<file path="config.mk">
export PLATFORM = asap7
export DESIGN_NAME = iod_read_training_ctrl
export DESIGN_NICKNAME = d
export VERILOG_FILES = /design/src/rtl/iod_train_pkg.sv /design/src/rtl/iod_train_wait_cnt.sv /design/src/rtl/iod_read_training_ctrl.sv
export SDC_FILE = /design/constraint.sdc
export NUM_CORES = 1
export LEC_CHECK = 0
export BUFFER_PORTS_ARGS = -buffer_cell BUFx2_ASAP7_75t_R
export CAP_MARGIN = 20
export CORE_UTILIZATION = 30
export CORNER = TC
export DETAILED_ROUTE_END_ITERATION = 10
export GPL_ROUTABILITY_DRIVEN = 0
export RECOVER_POWER = 25
export SYNTH_ARGS = -nofsm -noshare
export SYNTH_HDL_FRONTEND = slang
export SYNTH_SLANG_ARGS = --single-unit
</file>
<file path="constraint.sdc">
# times in ps, capacitances in fF
create_clock -name FAB_CLK -period 1510 [get_ports FAB_CLK]
set_input_delay 377.5 -clock FAB_CLK [delete_from_list [all_inputs] [get_ports FAB_CLK]]
set_output_delay 377.5 -clock FAB_CLK [all_outputs]
set_load 0.5 [all_outputs]
</file>
<file path="src/rtl/iod_train_pkg.sv">
// Shared definitions for the IOD read-training sequencer.
//   state_t      : sequencer states
//   DEF_*        : default parameter values for the top level
//   WAIT_CNT_W   : width of the shared settle/sample wait counter
//   centre_tap() : floor centre of a window given its start and length
package iod_train_pkg;

  typedef enum logic [3:0] {
    ST_IDLE,
    ST_LOAD,
    ST_SETTLE,
    ST_CLEAR,
    ST_SAMPLE,
    ST_EVAL,
    ST_STEP,
    ST_CMOVE,
    ST_CSETTLE,
    ST_DONE
  } state_t;

  localparam int DEF_TAP_W         = 8;
  localparam int DEF_MAX_TAPS      = 128;
  localparam int DEF_SETTLE_CYCLES = 4;
  localparam int DEF_SAMPLE_CYCLES = 16;
  localparam int DEF_MIN_WINDOW    = 4;
  localparam int WAIT_CNT_W        = 16;

  // Only meaningful for len >= 1; the caller never uses the result otherwise.
  function automatic int unsigned centre_tap(input int unsigned start,
                                             input int unsigned len);
    return start + ((len - 1) >> 1);
  endfunction

endpackage

</file>
<file path="src/rtl/iod_train_wait_cnt.sv">
// Loadable down-counter used for the SETTLE, SAMPLE and CSETTLE dwell times.
// Ports:
//   clk      : clock
//   rst      : synchronous active-high reset
//   load     : load load_val this cycle
//   load_val : dwell length minus one
//   tc       : terminal count, high while the count is zero
// Loading N-1 in the cycle before a wait state makes that state last N cycles.
module iod_train_wait_cnt #(
  parameter int CNT_W = 16
) (
  input  logic             clk,
  input  logic             rst,
  input  logic             load,
  input  logic [CNT_W-1:0] load_val,
  output logic             tc
);

  logic [CNT_W-1:0] cnt;

  always_ff @(posedge clk) begin
    if (rst) begin
      cnt <= '0;
    end else if (load) begin
      cnt <= load_val;
    end else if (cnt != '0) begin
      cnt <= cnt - CNT_W'(1);
    end
  end

  assign tc = (cnt == '0);

endmodule

</file>
<file path="src/rtl/iod_read_training_ctrl.sv">
// Per-lane read-training sequencer. Sweeps the IOD receive delay line tap by
// tap, samples the eye-monitor EARLY/LATE flags at each tap, finds the widest
// passing window (earliest wins ties) and parks the delay line at its centre.
// Ports:
//   FAB_CLK, RX_SYNC_RST      : clock, synchronous active-high reset
//   START                     : one-cycle request, honoured in IDLE or DONE
//   BUSY, DONE, FAIL          : status; FAIL/TAP_OUT/WIN_LEN valid with DONE
//   TAP_OUT, WIN_LEN          : final tap and best window width
//   DELAY_LINE_LOAD/MOVE/DIRECTION : delay-line controls (1 = increment)
//   EYE_MONITOR_CLEAR_FLAGS   : clear pulse before each sample window
//   EYE_MONITOR_EARLY/LATE    : eye-monitor flags
//   DELAY_LINE_OUT_OF_RANGE   : delay-line limit flag
// Optional (IOD_TRAIN_STATUS_EN): WIN_START, SWEEP_END, FAIL_TAPS.
module iod_read_training_ctrl
  import iod_train_pkg::*;
#(
  parameter int TAP_W         = DEF_TAP_W,
  parameter int MAX_TAPS      = DEF_MAX_TAPS,
  parameter int SETTLE_CYCLES = DEF_SETTLE_CYCLES,
  parameter int SAMPLE_CYCLES = DEF_SAMPLE_CYCLES,
  parameter int MIN_WINDOW    = DEF_MIN_WINDOW
) (
  input  logic             FAB_CLK,
  input  logic             RX_SYNC_RST,
  input  logic             START,
  output logic             BUSY,
  output logic             DONE,
  output logic             FAIL,
  output logic [TAP_W-1:0] TAP_OUT,
  output logic [TAP_W:0]   WIN_LEN,
  output logic             DELAY_LINE_LOAD,
  output logic             DELAY_LINE_MOVE,
  output logic             DELAY_LINE_DIRECTION,
  output logic             EYE_MONITOR_CLEAR_FLAGS,
`ifdef IOD_TRAIN_STATUS_EN
  output logic [TAP_W-1:0] WIN_START,
  output logic [TAP_W-1:0] SWEEP_END,
  output logic [15:0]      FAIL_TAPS,
`endif
  input  logic             EYE_MONITOR_EARLY,
  input  logic             EYE_MONITOR_LATE,
  input  logic             DELAY_LINE_OUT_OF_RANGE
);

  localparam logic [TAP_W-1:0]      LAST_TAP   = TAP_W'(MAX_TAPS - 1);
  localparam logic [TAP_W:0]        MIN_LEN    = (TAP_W + 1)'(MIN_WINDOW);
  localparam logic [WAIT_CNT_W-1:0] SETTLE_VAL = WAIT_CNT_W'(SETTLE_CYCLES - 1);
  localparam logic [WAIT_CNT_W-1:0] SAMPLE_VAL = WAIT_CNT_W'(SAMPLE_CYCLES - 1);

  state_t state, state_nxt;

  logic [TAP_W-1:0] cur_tap, cur_start, best_start, centre_q;
  logic [TAP_W:0]   cur_len, best_len;
  logic             sticky, oor_tap, fail_q;

  logic             pass;
  logic [TAP_W:0]   len_upd, best_len_upd;
  logic [TAP_W-1:0] start_upd, best_start_upd, centre_nxt;
  logic             sweep_last, win_ok, start_ok;

  logic                  wc_load, wc_tc;
  logic [WAIT_CNT_W-1:0] wc_val;

  iod_train_wait_cnt #(.CNT_W(WAIT_CNT_W)) u_wait_cnt (
    .clk      (FAB_CLK),
    .rst      (RX_SYNC_RST),
    .load     (wc_load),
    .load_val (wc_val),
    .tc       (wc_tc)
  );

  // Window bookkeeping as it will stand after this EVAL cycle. An
  // out-of-range tap always fails and also ends the sweep.
  always_comb begin
    pass           = !sticky && !oor_tap;
    len_upd        = pass ? cur_len + (TAP_W + 1)'(1) : '0;
    start_upd      = (pass && cur_len == '0) ? cur_tap : cur_start;
    best_len_upd   = best_len;
    best_start_upd = best_start;
    if (len_upd > best_len) begin
      best_len_upd   = len_upd;
      best_start_upd = start_upd;
    end
    sweep_last = oor_tap || (cur_tap == LAST_TAP);
    win_ok     = (best_len_upd >= MIN_LEN);
    centre_nxt = TAP_W'(centre_tap(32'(best_start_upd), 32'(best_len_upd)));
  end

  assign start_ok = START && (state == ST_IDLE || state == ST_DONE);

  always_ff @(posedge FAB_CLK) begin
    if (RX_SYNC_RST) begin
      state <= ST_IDLE;
    end else begin
      state <= state_nxt;
    end
  end

  always_comb begin
    state_nxt               = state;
    DELAY_LINE_LOAD         = 1'b0;
    DELAY_LINE_MOVE         = 1'b0;
    DELAY_LINE_DIRECTION    = 1'b1;
    EYE_MONITOR_CLEAR_FLAGS = 1'b0;
    wc_load                 = 1'b0;
    wc_val                  = SETTLE_VAL;
    unique case (state)
      ST_IDLE, ST_DONE: begin
        if (START) state_nxt = ST_LOAD;
      end
      ST_LOAD: begin
        DELAY_LINE_LOAD = 1'b1;
        wc_load         = 1'b1;
        state_nxt       = ST_SETTLE;
      end
      ST_SETTLE: begin
        if (wc_tc) state_nxt = ST_CLEAR;
      end
      ST_CLEAR: begin
        EYE_MONITOR_CLEAR_FLAGS = 1'b1;
        wc_load                 = 1'b1;
        wc_val                  = SAMPLE_VAL;
        state_nxt               = ST_SAMPLE;
      end
      ST_SAMPLE: begin
        if (wc_tc) state_nxt = ST_EVAL;
      end
      ST_EVAL: begin
        if (!sweep_last) begin
          state_nxt = ST_STEP;
        end else if (!win_ok) begin
          // No usable window: park the delay line back at tap 0.
          DELAY_LINE_LOAD = 1'b1;
          state_nxt       = ST_DONE;
        end else if (cur_tap == centre_nxt) begin
          state_nxt = ST_DONE;
        end else begin
          state_nxt = ST_CMOVE;
        end
      end
      ST_STEP: begin
        DELAY_LINE_MOVE = 1'b1;
        wc_load         = 1'b1;
        state_nxt       = ST_SETTLE;
      end
      ST_CMOVE: begin
        DELAY_LINE_MOVE      = 1'b1;
        DELAY_LINE_DIRECTION = 1'b0;
        wc_load              = 1'b1;
        state_nxt            = ST_CSETTLE;
      end
      ST_CSETTLE: begin
        if (wc_tc) state_nxt = (cur_tap == centre_q) ? ST_DONE : ST_CMOVE;
      end
      default: state_nxt = ST_IDLE;
    endcase
  end

  always_ff @(posedge FAB_CLK) begin
    if (RX_SYNC_RST) begin
      cur_tap    <= '0;
      cur_start  <= '0;
      cur_len    <= '0;
      best_start <= '0;
      best_len   <= '0;
      centre_q   <= '0;
      sticky     <= 1'b0;
      oor_tap    <= 1'b0;
      fail_q     <= 1'b0;
    end else begin
      if (start_ok) begin
        cur_tap    <= '0;
        cur_start  <= '0;
        cur_len    <= '0;
        best_start <= '0;
        best_len   <= '0;
        oor_tap    <= 1'b0;
        fail_q     <= 1'b0;
      end
      case (state)
        ST_SETTLE: if (DELAY_LINE_OUT_OF_RANGE) oor_tap <= 1'b1;
        ST_CLEAR:  sticky <= 1'b0;
        ST_SAMPLE: sticky <= sticky | EYE_MONITOR_EARLY | EYE_MONITOR_LATE;
        ST_EVAL: begin
          cur_len    <= len_upd;
          cur_start  <= start_upd;
          best_len   <= best_len_upd;
          best_start <= best_start_upd;
          centre_q   <= centre_nxt;
          if (sweep_last && !win_ok) begin
            fail_q  <= 1'b1;
            cur_tap <= '0;
          end
        end
        ST_STEP: begin
          cur_tap <= cur_tap + TAP_W'(1);
          oor_tap <= 1'b0;
        end
        ST_CMOVE: cur_tap <= cur_tap - TAP_W'(1);
        default: ;
      endcase
    end
  end

`ifdef IOD_TRAIN_STATUS_EN
  logic [TAP_W-1:0] sweep_end_q;
  logic [15:0]      fail_taps_q;

  always_ff @(posedge FAB_CLK) begin
    if (RX_SYNC_RST) begin
      sweep_end_q <= '0;
      fail_taps_q <= '0;
    end else if (start_ok) begin
      sweep_end_q <= '0;
      fail_taps_q <= '0;
    end else if (state == ST_EVAL) begin
      if (sweep_last) sweep_end_q <= cur_tap;
      if (!pass && fail_taps_q != 16'hFFFF) fail_taps_q <= fail_taps_q + 16'd1;
    end
  end

  assign WIN_START = best_start;
  assign SWEEP_END = sweep_end_q;
  assign FAIL_TAPS = fail_taps_q;
`endif

  assign BUSY    = (state != ST_IDLE) && (state != ST_DONE);
  assign DONE    = (state == ST_DONE);
  assign FAIL    = fail_q;
  assign TAP_OUT = cur_tap;
  assign WIN_LEN = best_len;

endmodule

</file>
---- Yosys cells after proc, flatten, opt, wreduce, memory -nomap -nowiden ----
Cells that the tools add are included.
W data, S select, Z words.
operators by class
  $add $sub $neg .......................... 6
  magnitude comparators ................... 2
  eq/ne operators ......................... 17
  muxes and demuxes ....................... 39
  bitwise operators ....................... 2
  reduce and logical (&&, ||, !) cells .... 23
operators by type and width
  kind                     count
  $mux W8                  7
  $mux W9                  5
  $mux W4                  9
  $mux W16                 2
  $pmux W4 S8              1
  $pmux W8 S3              1
  $eq A4 B3 Y1 const B     4
  $eq A8 B8 Y1             2
  $logic_not A16 Y1        1
  $reduce_bool A16 Y1      1
  $sub A16 B1 Y16 const B  1
  $mux W1                  11
  $add A9 B1 Y9 const B    1
  $ge A9 B3 Y1 const B     1
  $gt A9 B9 Y1             1
  $logic_not A9 Y1         1
  $sub A9 B1 Y9 const B    1
  $add A8 B1 Y8 const B    1
  $add A8 B8 Y8            1
  $eq A4 B2 Y1 const B     2
  $eq A4 B4 Y1 const B     2
  $eq A8 B7 Y1 const B     1
  $sub A8 B1 Y8 const B    1
  $ne A2 B1 Y1 const B     3
  14 further kinds         28
word-level totals
  bits in registers ....................... 73
  input port bits ......................... 6
  output and inout port bits .............. 24
  word-level logic and storage cells ...... 100

---- Longest topological paths before layout ----
Gate-level depths: netlist of run 1.
  depth in word-level cells ............... 12
  mapped depth ............................ 23
  mapped depth without buffers ............ 21

---- By module ----
A second synthesis of run 1 with hierarchy kept.
unflattened totals
  cell total of the unflattened synthesis .. 739
  area total of the unflattened synthesis .. 91.898 µm²
by module, submodules not included
  module                  instances  cells each  area an instance (µm²)  sequential area each (µm²)
  iod_read_training_ctrl  1          635         77.493                  16.621
  iod_train_wait_cnt      1          104         14.405                  4.666

---- Worst setup path before layout of run 1 ----
OpenSTA, ideal clock, no wires.
  path kind ............................... register to output
  start ................................... register cur_len[2]
  end ..................................... output port DELAY_LINE_LOAD
  arrival time ............................ 538.8 ps
  data required time ...................... 1132.5 ps
  slack ................................... 593.7 ps
  cell stages (with the launch flop) ...... 16
  path buffers ............................ 3
  cells stage by stage .................... DFFHQNx1 -> BUFx6f -> OR4x1 -> BUFx6f -> OA211x2 -> OR2x2 -> XNOR2x1 -> OR4x2 -> OR3x2 -> NAND2x2 -> BUFx2 -> AND3x1 -> OAI21x1 -> OR5x1 -> INVx1 -> OA211x2
between the ends
  longest elaborated chain between the ends .. 8
RTL lines
  what                    line                           RTL
  start, declared         iod_read_training_ctrl.sv:53   logic [TAP_W:0] cur_len, best_len;
  start signal, assigned  iod_read_training_ctrl.sv:185  cur_len <= len_upd;
  $add A9 B1 Y9 *         iod_read_training_ctrl.sv:76   len_upd = pass ? cur_len + (TAP_W + 1)'(1) : '0;
  $mux W9 *               iod_read_training_ctrl.sv:76
  $gt A9 B9 Y1            iod_read_training_ctrl.sv:80   if (len_upd > best_len) begin
  $mux W9 *               iod_read_training_ctrl.sv:80
  $ge A9 B3 Y1 *          iod_read_training_ctrl.sv:85   win_ok = (best_len_upd >= MIN_LEN);
  $mux W1 *               iod_read_training_ctrl.sv:131  end else if (!win_ok) begin
  $mux W1 *               iod_read_training_ctrl.sv:129  if (!sweep_last) begin
  $pmux W1 S2 *           iod_read_training_ctrl.sv:107  unique case (state)
  end, declared           iod_read_training_ctrl.sv:31   output logic DELAY_LINE_LOAD,
Every way passes the cells marked *; elsewhere a longest branch is shown, timed or not.

---- Worst setup path in the final report of run 1 ----
  start ................................... register cur_len[0]
  end ..................................... output port DELAY_LINE_LOAD
Same word-level chain as after synthesis.

==> Implementation_results.wiki, run 1 <==
{| class="wikitable"
! Metric !! Value
|-
| Most area-hungry cell type in the Yosys netlist || DFFHQNx1
|-
| Clk pwr share || 0.109
|-
| Status || complete, no violations
|-
| Final Setup Violations || 0
|-
| Growth of design area from synthesis to finish || 4.88%
|-
| Number of placed I/O pins || 30
|-
| Peak clock frequency supported by timing || 0.891 GHz
|-
| DRC Markers || 0
|-
| Die height || 18.3 um
|-
| Combinational family with the most area after synthesis || simple AND/OR/NAND/NOR gates
|-
| Logic depth of the worst register-to-register path || 19
|-
| Post-Layout Inst Area || 83.9 sq um
|-
| Final Hold Fails || 0
|-
| Relative contribution of combinational cells to total power || 0.699
|-
| # port buffers || 29
|-
| Critical Path Max Stage Delay || 92 ps
|-
| Maximum vdd drop || 1150 uV
|-
| Crit path cell chain || OR4x1 -> OA211x2 -> OR2x2 -> XNOR2x1 -> OR4x2 -> OR3x1 -> NAND2x1 -> AND3x1 -> OAI21x1 -> OR5x1 -> INVx1 -> OA211x2 -> BUFx2
|-
| Total via count in the routed design || 5627
|-
| Final count of pins violating max slew || 0
|-
| Last element of the critical path || DELAY_LINE_LOAD
|-
| Fin Clk Skew || 4.85 ps
|-
| Distinct cell type count of the synthesized netlist || 43
|-
| Cell internal pwr || 244 uW
|-
| Measured slew at the worst slew-check pin || 207 ps
|-
| Power spent charging and discharging nets || 182 uW
|-
| Total track usage || 0.0591
|-
| Number of buffers added to fix hold violations after cts || 0
|-
| Data arrival, critical path || 744 ps
|-
| Count of buffering cells on the critical path with inverters included || 2
|-
| Final Routed Wirelength || 1.65 mm
|-
| Bufs on Longest Clock Path || 2
|-
| Master cell of the clock root buffer || BUFx4
|-
| Via density || 7.37
|-
| Final critical-path required period || 1122 ps
|-
| Unrepaired setup endpoints after global routing || false
|-
| PostCTS Resize Cnt || 0
|-
| Wire length of the first global-routing pass || 2.60 mm
|-
| Maximum Capacitance Violations || 0
|-
| Clock buffers created by TritonCTS || 9
|-
| Area share of the largest cell type after synthesis || 0.266
|-
| Post-synthesis sequential area ratio || 0.266
|-
| Most instantiated library cell after synthesis || DFFHQNx1
|-
| TritonCTS clock tree || done
|-
| Avg Synthesized Cell Area || 0.124 sq um
|-
| Areal power density over the cells || 5080 nW/um^2
|-
| Start-to-end type of the worst setup path || flip-flop to primary output
|-
| Count of routing violations after the opening detailed-route iteration || 118
|-
| Placed wire-length estimate || 1.18 mm
|-
| Xor and xnor fraction of the mapped netlist area || 0.110
|-
| Post-route setup TNS || 0 ps
|-
| Logic depth of the worst setup path including buffers || 13
|-
| Cell leakage power || 0.0808 uW
|-
| Number of iterations in the first detailed-routing pass || 3
|-
| Sort of element at the start of the critical path || flip-flop
|-
| Worst path slowest cell || NAND2x1
|-
| Warnings, synthesis || 1
|-
| Dominant delay contributor by cell family on the critical path || simple AND/OR/NAND/NOR gates
|-
| Hold_ws || 66.6 ps
|-
| Number of antenna cells inserted || 0
|-
| Routed wirelength normalized by instance count || 2.16 um
|-
| Final antenna-violating net count || 0
|-
| CP Data Required Time || 1133 ps
|-
| Die Area || 336 sq um
|-
| Post-placement worst setup slack || 518 ps
|-
| Largest net degree at the start of global routing || 37
|-
| Cell with the most instances on the worst path || OA211x2
|-
| Placed cell areas || 81.8 sq um
|-
| Switching part of the total || 0.427
|-
| Worst r2r dst || state[1]$_SDFFE_PP0P_
|-
| Final worst-path cycle share || 0.743
|-
| Simple-gate portion of the synthesized area || 0.293
|-
| Compound-Gate Fraction of Synth Area || 0.237
|-
| Max FO, Critical Path || 18
|-
| FFs w/ async S/R, synth || 0
|-
| Relative slew slack || 0.353
|-
| Post-synthesis instance area || 80.0 sq um
|-
| Core box area || 263 sq um
|-
| Nets || 649
|-
| Total number of clock tree sinks || 73
|-
| Share of layout cells above drive strength 1 || 0.347
|-
| Clk pin slew, worst setup/hold paths || 26 ps
|-
| Yosys reg bits || 73
|-
| Endpoint kind of the worst setup timing path || primary output
|-
| Number of rows created at floorplan || 60
|-
| Via count of the first global-routing pass || 5043
|-
| Flop2flop setup slack || 621 ps
|-
| Worst hold path type || flip-flop to flip-flop
|-
| Mapped Nets || 655
|-
| Starting Density || 0.304
|-
| Worst-skew pair later-pin latency || 65 ps
|-
| Buffer count from post-CTS setup fixing || 0
|-
| Remaining global-route overflow || 0
|-
| Worst setup path start || cur_len[0]$_SDFFE_PP0P_
|-
| Horizontal die dimension || 18.3 um
|-
| Smallest setup slack after layout || 388 ps
|-
| Leading post-synthesis cells by cell area || DFFHQNx1 (27%), XNOR2x2 (7.6%), OA21x2 (5.7%), AND3x1 (5.6%), AND2x2 (5.1%)
|-
| Most used standard cells in the synthesized netlist || DFFHQNx1 (73), AND3x1 (51), AND2x2 (47)
|-
| CTS H-tree depth || 3
|-
| Launching point of the worst reg2reg path || cur_len[0]$_SDFFE_PP0P_
|-
| Most used flip-flop cell after synthesis || DFFHQNx1
|-
| Adder-cell share of the synthesized area || 0.0217
|-
| Fraction of power consumed by sequential logic || 0.192
|-
| Cells after Synth || 645
|}
worst min path at each step:
stage,end,from,cells past startpoint
floorplan,u_wait_cnt.cnt[15]$_SDFFE_PP0P_,u_wait_cnt.cnt[15]$_SDFFE_PP0P_,2
global placement,u_wait_cnt.cnt[15]$_SDFFE_PP0P_,u_wait_cnt.cnt[15]$_SDFFE_PP0P_,2
detailed placement,u_wait_cnt.cnt[15]$_SDFFE_PP0P_,u_wait_cnt.cnt[15]$_SDFFE_PP0P_,2
CTS,u_wait_cnt.cnt[15]$_SDFFE_PP0P_,u_wait_cnt.cnt[15]$_SDFFE_PP0P_,2
global route,best_start[7]$_SDFFE_PP0P_,best_start[7]$_SDFFE_PP0P_,2
finish,u_wait_cnt.cnt[15]$_SDFFE_PP0P_,u_wait_cnt.cnt[15]$_SDFFE_PP0P_,2
layout make-up:
| cell class | count | area (sq um) |
|---|---|---|
| Clock buffer | 12 | 1.76 |
| Clock inverter | 3 | 0.525 |
| Fill cell | 1203 | 179 |
| Inverter | 42 | 1.84 |
| Multi-Input combinational cell | 483 | 52.8 |
| Sequential cell | 73 | 21.3 |
| Tap cell | 120 | 3.50 |
| Timing Repair Buffer | 30 | 2.20 |
per-stage QoR:
stage | power, uW | cells | util
2_1_floorplan | 358 | 645 | -
3_5_place_dp | 382 | 748 | 0.310
3_3_place_gp | 383 | 748 | 0.310
5_1_grt | 442 | 763 | 0.319
6_report | 426 | 763 | 0.319
4_1_cts | 428 | 763 | 0.319
registers in the layout, indices dropped and copies added (netlist names):
register / cells
FAIL: 1
sticky: 1
WIN_LEN: 9
best_start: 8
state: 4
oor_tap: 1
TAP_OUT: 8
centre_q: 8
cur_start: 8
cur_len: 9
u_wait_cnt.cnt: 16
power groups by stage:
stage / Clock (uW) / Combinational (uW) / Sequential [uW]
floorplan: 0 / 279 / 78.8
global placement: 0 / 299 / 84.5
detailed placement: 0 / 298 / 84.4
CTS: 47.3 / 299 / 81.8
global route: 48.9 / 311 / 82.6
finish: 46.5 / 298 / 81.8
kinds of logic after synthesis:
logic type,Yosys count
AO/OA/AOI/OAI,166
AND/OR/NAND/NOR,252
flip-flops,73
XOR/XNOR,54
buffers and inverters,89
adder cells (fa/ha/maj),11
cell usage in the layout, fill, tap and decap left out, types with 3 or more instances in the layout:
| cell type | netlist | layout |
|---|---|---|
| FAx1 | 4 | 4 |
| NOR3x1 | 4 | 4 |
| OR3x1 | 35 | 36 |
| DFFHQNx1 | 73 | 73 |
| AND4x1 | 11 | 11 |
| MAJx2 | 7 | 7 |
| XOR2x2 | 7 | 7 |
| OAI22x1 | 10 | 10 |
| OA31x2 | 3 | 3 |
| NAND3x1 | 5 | 5 |
| AOI211x1 | 6 | 6 |
| BUFx4 | 0 | 9 |
| OAI21x1 | 12 | 12 |
| XNOR2x2 | 38 | 38 |
| XNOR2x1 | 9 | 9 |
| INVx1 | 42 | 42 |
| AOI21x1 | 18 | 18 |
| NOR2x1 | 38 | 38 |
| AND3x1 | 51 | 51 |
| NAND2x1 | 36 | 37 |
| AO32x1 | 3 | 3 |
| OA211x2 | 18 | 18 |
| OR4x1 | 6 | 6 |
| OR5x1 | 6 | 6 |
| OR2x2 | 4 | 4 |
| AND2x2 | 47 | 48 |
| BUFx2 | 35 | 29 |
| OA21x2 | 45 | 45 |
| AO21x1 | 42 | 42 |
| AND5x1 | 3 | 3 |
per-layer routing:
layer	GRT usage	wire length, um
M7	0	0
M6	0	0
M5	0.00890	17
M4	0.0167	92
M3	0.111	779
M2	0.152	758
worst min-delay path: cells and delay by family (launching register included):
| family | cells | cell delay [ps] |
|---|---|---|
| DFF | 1 | 56 |
| buffers and inverters | 1 | 12 |
| and+or+nand+nor | 1 | 16 |
No activity file was read; power rests on OpenSTA's default activity.
==> inputs of run 2 (changes only) <==
==> constraint.sdc (replaced) <==
# times in ps, capacitances in fF
create_clock -name FAB_CLK -period 1000 [get_ports FAB_CLK]
set_input_delay 250 -clock FAB_CLK [delete_from_list [all_inputs] [get_ports FAB_CLK]]
set_output_delay 250 -clock FAB_CLK [all_outputs]
set_load 0.5 [all_outputs]
==> Implementation_results.wiki, run 2 (synthesis gave the netlist of run 1 again) <==
{| class="wikitable"
! Metric !! Value
|-
| Relative slew slack || 0.353 (about the same)
|-
| Total number of clock tree sinks || 73 (unchanged)
|-
| Clk pin slew, worst setup/hold paths || 27 ps (about the same)
|-
| Largest Register || u_wait_cnt.cnt
|-
| Growth of design area from synthesis to finish || 5.34%
|-
| Start-to-end type of the worst setup path || flip-flop to primary output
|-
| Count of routing violations after the opening detailed-route iteration || 125 (+5.9%)
|-
| Top library cells by usage in the layout, fill and taps aside || DFFHQNx1 (73), AND3x1 (51), AND2x2 (47), OA21x2 (45)
|-
| Final critical-path required period || 943 ps
|-
| CTS H-tree depth || 3 (unchanged)
|-
| Fin Clk Skew || 4.63 ps (-0.228 ps)
|-
| Number of placed I/O pins || 30 (unchanged)
|-
| Final Setup Violations || 0 (unchanged)
|-
| Final Hold Fails || 0 (unchanged)
|-
| Bufs on Longest Clock Path || 2 (unchanged)
|-
| Crit path cell chain || OR4x1 -> OA211x2 -> OR2x2 -> XNOR2x1 -> OR4x2 -> OR3x2 -> NAND2x2 -> AND3x1 -> OAI21x1 -> OR5x1 -> INVx1 -> OA211x2 -> BUFx2
|-
| Peak clock frequency supported by timing || 1.06 GHz
|-
| Status || complete, no violations
|-
| Critical Path Max Stage Delay || 88 ps (-4 ps)
|-
| Clock buffers created by TritonCTS || 9 (unchanged)
|-
| Final antenna-violating net count || 0 (unchanged)
|-
| Number of cells on the worst hold path || 2 (unchanged)
|-
| Unrepaired setup endpoints after global routing || false
|-
| M2 routed wirelength after detailed routing || 738 um (-2.6%)
|-
| Cell leakage power || 0.0814 uW (+0.72%)
|-
| Post-placement worst setup slack || 138 ps (-381 ps)
|-
| Sum of M3 wire segment lengths after detailed routing || 760 um (-2.4%)
|-
| Maximum Capacitance Violations || 0 (unchanged)
|-
| Number of iterations in the first detailed-routing pass || 4 (+1)
|-
| Count of buffering cells on the critical path with inverters included || 2 (unchanged)
|-
| Share of layout cells above drive strength 1 || 0.351 (+0.00412)
|-
| Post-route setup TNS || 0 ps (unchanged)
|-
| Logic depth of the worst register-to-register path || 20 (+1)
|-
| Largest net degree at the start of global routing || 37 (unchanged)
|-
| Switching part of the total || 0.425 (-0.00253)
|-
| Most common cell after layout, fill and taps aside || DFFHQNx1
|-
| Worst hold path type || flip-flop to flip-flop
|-
| Dominant delay contributor by cell family on the critical path || simple AND/OR/NAND/NOR gates
|-
| Data arrival, critical path || 693 ps (-51 ps)
|-
| Number of rows created at floorplan || 60 (unchanged)
|-
| Core box area || 263 sq um (unchanged)
|-
| Final Routed Wirelength || 1.64 mm (-0.55%)
|-
| DRC Markers || 0 (unchanged)
|-
| Routed wirelength normalized by instance count || 2.15 um (-0.68%)
|-
| TritonCTS clock tree || done
|-
| Sort of element at the start of the critical path || flip-flop
|-
| Smallest setup slack after layout || 57.1 ps (-331 ps)
|-
| Number of antenna cells inserted || 0 (unchanged)
|-
| # port buffers || 29 (unchanged)
|-
| Buffer count from post-CTS setup fixing || 0 (unchanged)
|-
| Relative contribution of combinational cells to total power || 0.693 (-0.006)
|-
| Min-Delay Startpoint || u_wait_cnt.cnt[15]$_SDFFE_PP0P_
|-
| Wire length of the first global-routing pass || 2.59 mm (-0.35%)
|-
| Areal power density over the cells || 7700 nW/um^2 (+52%)
|-
| Endpoint of the worst hold path || u_wait_cnt.cnt[15]$_SDFFE_PP0P_
|-
| Cell with the most instances on the worst path || OA211x2
|-
| Post-Layout Inst Area || 84.3 sq um (+0.43%)
|-
| Final worst-path cycle share || 0.943
|-
| Horizontal die dimension || 18.3 um (unchanged)
|-
| Remaining global-route overflow || 0 (unchanged)
|-
| Total via count in the routed design || 5633 (+0.11%)
|-
| Flip-flop count of the largest register, all copies and words added || 16 (unchanged)
|-
| Via density || 7.37 (about the same)
|-
| Nets || 649 (unchanged)
|-
| Placed wire-length estimate || 1.17 mm (-1.3%)
|-
| Final count of pins violating max slew || 0 (unchanged)
|-
| Placed cell areas || 81.8 sq um (unchanged)
|-
| Power spent charging and discharging nets || 275 uW (+51%)
|-
| Clk pwr share || 0.117 (+0.008)
|-
| Launching point of the worst reg2reg path || cur_len[0]$_SDFFE_PP0P_
|-
| Master cell of the clock root buffer || BUFx4
|-
| Starting Density || 0.304 (unchanged)
|-
| CP Data Required Time || 750 ps (-383 ps)
|-
| Worst r2r dst || state[1]$_SDFFE_PP0P_
|-
| Max FO, Critical Path || 18 (unchanged)
|-
| Via count of the first global-routing pass || 5013 (-0.59%)
|-
| Number of buffers added to fix hold violations after cts || 0 (unchanged)
|-
| Routed M4 length || 125 um (+36%)
|-
| Measured slew at the worst slew-check pin || 207 ps (+0.0425 ps)
|-
| Maximum vdd drop || 1860 uV (+62%)
|-
| PostCTS Resize Cnt || 0 (unchanged)
|-
| Worst path slowest cell || DFFHQNx1
|-
| Total track usage || 0.0590 (-0.0000810)
|-
| Die Area || 336 sq um (unchanged)
|-
| Cell internal pwr || 373 uW (+53%)
|-
| Flop2flop setup slack || 149 ps (-472 ps)
|-
| Die height || 18.3 um (unchanged)
|-
| Worst-skew pair later-pin latency || 66 ps (about the same)
|-
| Fraction of power consumed by sequential logic || 0.191 (about the same)
|-
| Endpoint kind of the worst setup timing path || primary output
|}
run 2: area by class of cell:
type	count	area, sq um
multi-input combinational	483	52.9
tap	120	3.50
fill	1223	179
inverter	42	1.84
clock inverter	4	0.656
timing repair buffer	30	2.20
clock buffer	12	1.87
sequential	73	21.3
run 2: per-layer routing:
layer,track usage,up-vias,part of all wire
M7,0,-,0
M6,0,0,0
M5,0.00831,0,0.0085
M4,0.0180,17,0.076
M3,0.112,268,0.46
M2,0.150,3145,0.45
M1,-,2203,-
run 2: per-stage QoR:
| step | hold slack, ps | total power [uW] | cells | utilization |
|---|---|---|---|---|
| after floorplan | 64.8 | 540 | 645 | - |
| after global placement | 67.8 | 575 | 748 | 0.310 |
| final | 66.6 | 649 | 764 | 0.320 |
| after CTS | 67.2 | 650 | 764 | 0.320 |
| after detailed placement | 67.6 | 575 | 748 | 0.310 |
| after global routing | 70.6 | 673 | 764 | 0.320 |
run 2: how the worst max path moves through the flow:
stage,startpoint,cells after the start,end
after floorplan,cur_len[2]$_SDFFE_PP0P_,15,DELAY_LINE_LOAD
after global placement,cur_len[0]$_SDFFE_PP0P_,13,DELAY_LINE_LOAD
after detailed placement,cur_len[0]$_SDFFE_PP0P_,13,DELAY_LINE_LOAD
after CTS,cur_len[0]$_SDFFE_PP0P_,13,DELAY_LINE_LOAD
after global routing,cur_len[0]$_SDFFE_PP0P_,13,DELAY_LINE_LOAD
final,cur_len[0]$_SDFFE_PP0P_,13,DELAY_LINE_LOAD
run 2: power groups by stage:
stage	clock network (uW)	registers, uW	logic (uW)
after floorplan	0	119	421
after global placement	0	128	448
after detailed placement	0	127	447
after CTS	76.9	124	449
after global routing	79.6	125	469
final	75.7	124	449
run 2: worst register-to-register path: stages, from the launching register on:
cell	delay, ps
DFFHQNx1	88
OR4x1	76
OA211x2	48
OR2x2	30
XNOR2x1	24
OR4x2	55
OAI21x1	65
NAND2x2	53
AOI21x1	38
NAND2x1	18
FAx1	25
INVx1	25
OA211x2	45
MAJx2	28
OA211x2	39
AND2x4	24
XNOR2x1	25
XNOR2x1	29
OR5x1	50
OA21x2	28
OA211x2	32
==> inputs of run 3 (changes only) <==
--- a/config.mk
+++ b/config.mk
@@ -7,11 +7,14 @@
 export LEC_CHECK = 0
 export BUFFER_PORTS_ARGS = -buffer_cell BUFx2_ASAP7_75t_R
 export CAP_MARGIN = 20
-export CORE_UTILIZATION = 30
+export CORE_UTILIZATION = 57
 export CORNER = TC
+export CTS_BUF_LIST = BUFx2_ASAP7_75t_R
 export DETAILED_ROUTE_END_ITERATION = 10
 export GPL_ROUTABILITY_DRIVEN = 0
+export PLACE_DENSITY = 0.8
 export RECOVER_POWER = 25
+export SKIP_LAST_GASP = 1
 export SYNTH_ARGS = -nofsm -noshare
 export SYNTH_HDL_FRONTEND = slang
 export SYNTH_SLANG_ARGS = --single-unit
==> Implementation_results.wiki, run 3 (synthesis gave the netlist of run 1 again) <==
{| class="wikitable"
! Metric !! Value
|-
| Status || complete, no violations
|-
| Cell leakage power || 0.0795 uW (-2.3%)
|-
| Most common cell after layout, fill and taps aside || DFFHQNx1
|-
| Worst-skew pair later-pin latency || 70 ps (+4 ps)
|-
| Final worst-path cycle share || 0.950 (+0.00676)
|-
| Growth of design area from synthesis to finish || 2.50%
|-
| Final critical-path required period || 950 ps (+6.76 ps)
|-
| Core box area || 137 sq um (-48%)
|-
| Die height || 13.8 um (-24%)
|-
| Number of rows created at floorplan || 43 (-28%)
|-
| Placed wire-length estimate || 1.14 mm (-2.4%)
|-
| Via density || 7.78 (+5.5%)
|-
| PostCTS Resize Cnt || 0 (unchanged)
|-
| Final Routed Wirelength || 1.54 mm (-6.1%)
|-
| Clock buffers created by TritonCTS || 9 (unchanged)
|-
| Areal power density over the cells || 7520 nW/um^2 (-2.3%)
|-
| CTS H-tree depth || 3 (unchanged)
|-
| Routed wirelength normalized by instance count || 2.11 um (-1.7%)
|-
| Top library cells by usage in the layout, fill and taps aside || DFFHQNx1 (73), AND3x1 (51), AND2x2 (47), OA21x2 (45)
|-
| Number of antenna cells inserted || 0 (unchanged)
|-
| Sort of element at the start of the critical path || flip-flop
|-
| Largest net degree at the start of global routing || 37 (unchanged)
|-
| TritonCTS clock tree || done
|-
| Data arrival, critical path || 700 ps (+7 ps)
|-
| Max FO, Critical Path || 18 (unchanged)
|-
| Fin Clk Skew || 7.97 ps (+3.34 ps)
|-
| Endpoint kind of the worst setup timing path || primary output
|-
| Power, Total || 616 uW (-5.0%)
|-
| Number of buffers added to fix hold violations after cts || 0 (unchanged)
|-
| Clk pin slew, worst setup/hold paths || 41 ps (+14 ps)
|-
| # port buffers || 29 (unchanged)
|-
| Number of iterations in the first detailed-routing pass || 4 (unchanged)
|-
| Final Setup Violations || 0 (unchanged)
|-
| Die Area || 192 sq um (-43%)
|-
| Unrepaired setup endpoints after global routing || false
|-
| Horizontal die dimension || 13.8 um (-24%)
|-
| Maximum Capacitance Violations || 0 (unchanged)
|-
| Multi-input combinational cell area || 52.9 sq um (unchanged)
|-
| Share of layout cells above drive strength 1 || 0.351 (unchanged)
|-
| Post-route setup TNS || 0 ps (unchanged)
|-
| Worst hold path type || flip-flop to flip-flop
|-
| Buffer count from post-CTS setup fixing || 0 (unchanged)
|-
| DRC Markers || 0 (unchanged)
|-
| Post-Layout Inst Area || 82.0 sq um (-2.7%)
|-
| Area occupied by registers || 21.3 sq um (unchanged)
|-
| Final-layout fill cell count || 707 (-42%)
|-
| Instance count after placement with tap cells included || 714 (-4.5%)
|-
| Wire length of the first global-routing pass || 2.51 mm (-3.2%)
|-
| Final count of pins violating max slew || 0 (unchanged)
|-
| Relative slew slack || 0.376 (+0.0229)
|-
| Nets || 649 (unchanged)
|-
| Largest Register || u_wait_cnt.cnt
|-
| Total track usage || 0.100 (+0.0410)
|-
| Number of placed I/O pins || 30 (unchanged)
|-
| Remaining global-route overflow || 0 (unchanged)
|-
| Total number of clock tree sinks || 73 (unchanged)
|-
| Peak clock frequency supported by timing || 1.05 GHz (-0.71%)
|-
| Flip-flop count of the largest register, all copies and words added || 16 (unchanged)
|-
| Via count of the first global-routing pass || 5266 (+5.0%)
|-
| Total via count in the routed design || 5680 (+0.83%)
|-
| Bufs on Longest Clock Path || 2 (unchanged)
|-
| Placed cell areas || 80.8 sq um (-1.2%)
|-
| Master cell of the clock root buffer || BUFx2
|-
| Maximum vdd drop || 2780 uV (+49%)
|-
| Final Hold Fails || 0 (unchanged)
|-
| Start-to-end type of the worst setup path || flip-flop to primary output
|-
| Starting Density || 0.585 (+0.282)
|-
| Final cell count without fillers || 730 (-4.5%)
|-
| Count of routing violations after the opening detailed-route iteration || 169 (+35%)
|-
| Final antenna-violating net count || 0 (unchanged)
|-
| CP Data Required Time || 750 ps (about the same)
|-
| Measured slew at the worst slew-check pin || 200 ps (-7.33 ps)
|}
## run 3: cell count changes in the layout (fill, tap and decap cells not counted)
cell | before | now
INVx3 | 0 | 1
BUFx2 | 30 | 38
BUFx24 | 2 | 0
INVx2 | 0 | 2
BUFx4 | 9 | 0
CKINVDCx5p33 | 1 | 0
INVx4 | 0 | 2
INVx6 | 2 | 1
## run 3: per-stage QoR
step / hold slack [ps] / utilization / setup WS (ps)
floorplan: 64.8 / - / 211
global placement: 66.5 / 0.591 / 149
detailed placement: 67.1 / 0.591 / 141
CTS: 65.5 / 0.600 / 52.3
global route: 69.6 / 0.600 / 28.3
finish: 65.4 / 0.600 / 50.3
## run 3: routing by layer
metal	wire length [um]	track usage	up-vias
M2	579	0.225	3095
M3	787	0.208	333
M4	129	0.0225	51
M6	0	0	0
M1	-	-	2201
M7	0	0	-
M5	43	0.0303	0
## run 3: worst max-delay path, stage by stage, from the launching register on
cell	delay (ps)
DFFHQNx1	92
OR4x1	75
OA211x2	47
OR2x2	30
XNOR2x1	24
OR4x2	55
OR3x2	61
NAND2x2	54
AND3x1	37
OAI21x1	14
OR5x1	65
INVx1	23
OA211x2	30
BUFx2	19
## run 3: layout make-up
type | instances | share of cell area
clock buffers | 9 | 0.00800
clock inverters | 7 | 0.00711
inverters | 42 | 0.0224
multi-input cells | 483 | 0.645
flip-flops and latches | 73 | 0.260
well taps | 86 | 0.0306
repair buffers | 30 | 0.0268
## run 3: path summary, 6_finish.rpt
path | startpoint | endpoint | slack, ps | depth (start not counted)
worst max-delay path | cur_len[0]$_SDFFE_PP0P_ | DELAY_LINE_LOAD | 50 | 13
worst min-delay path | u_wait_cnt.cnt[15]$_SDFFE_PP0P_ | u_wait_cnt.cnt[15]$_SDFFE_PP0P_ | 65 | 2
worst max register to register | cur_len[0]$_SDFFE_PP0P_ | state[1]$_SDFFE_PP0P_ | 151 | 20
worst min register to register | u_wait_cnt.cnt[15]$_SDFFE_PP0P_ | u_wait_cnt.cnt[15]$_SDFFE_PP0P_ | 65 | 2
## run 3: where the power goes
part	internal, uW	switching, uW	total [uW]
registers	106	16.7	123
logic	227	220	447
clock network	12.3	34.2	46.5
total	345	271	616
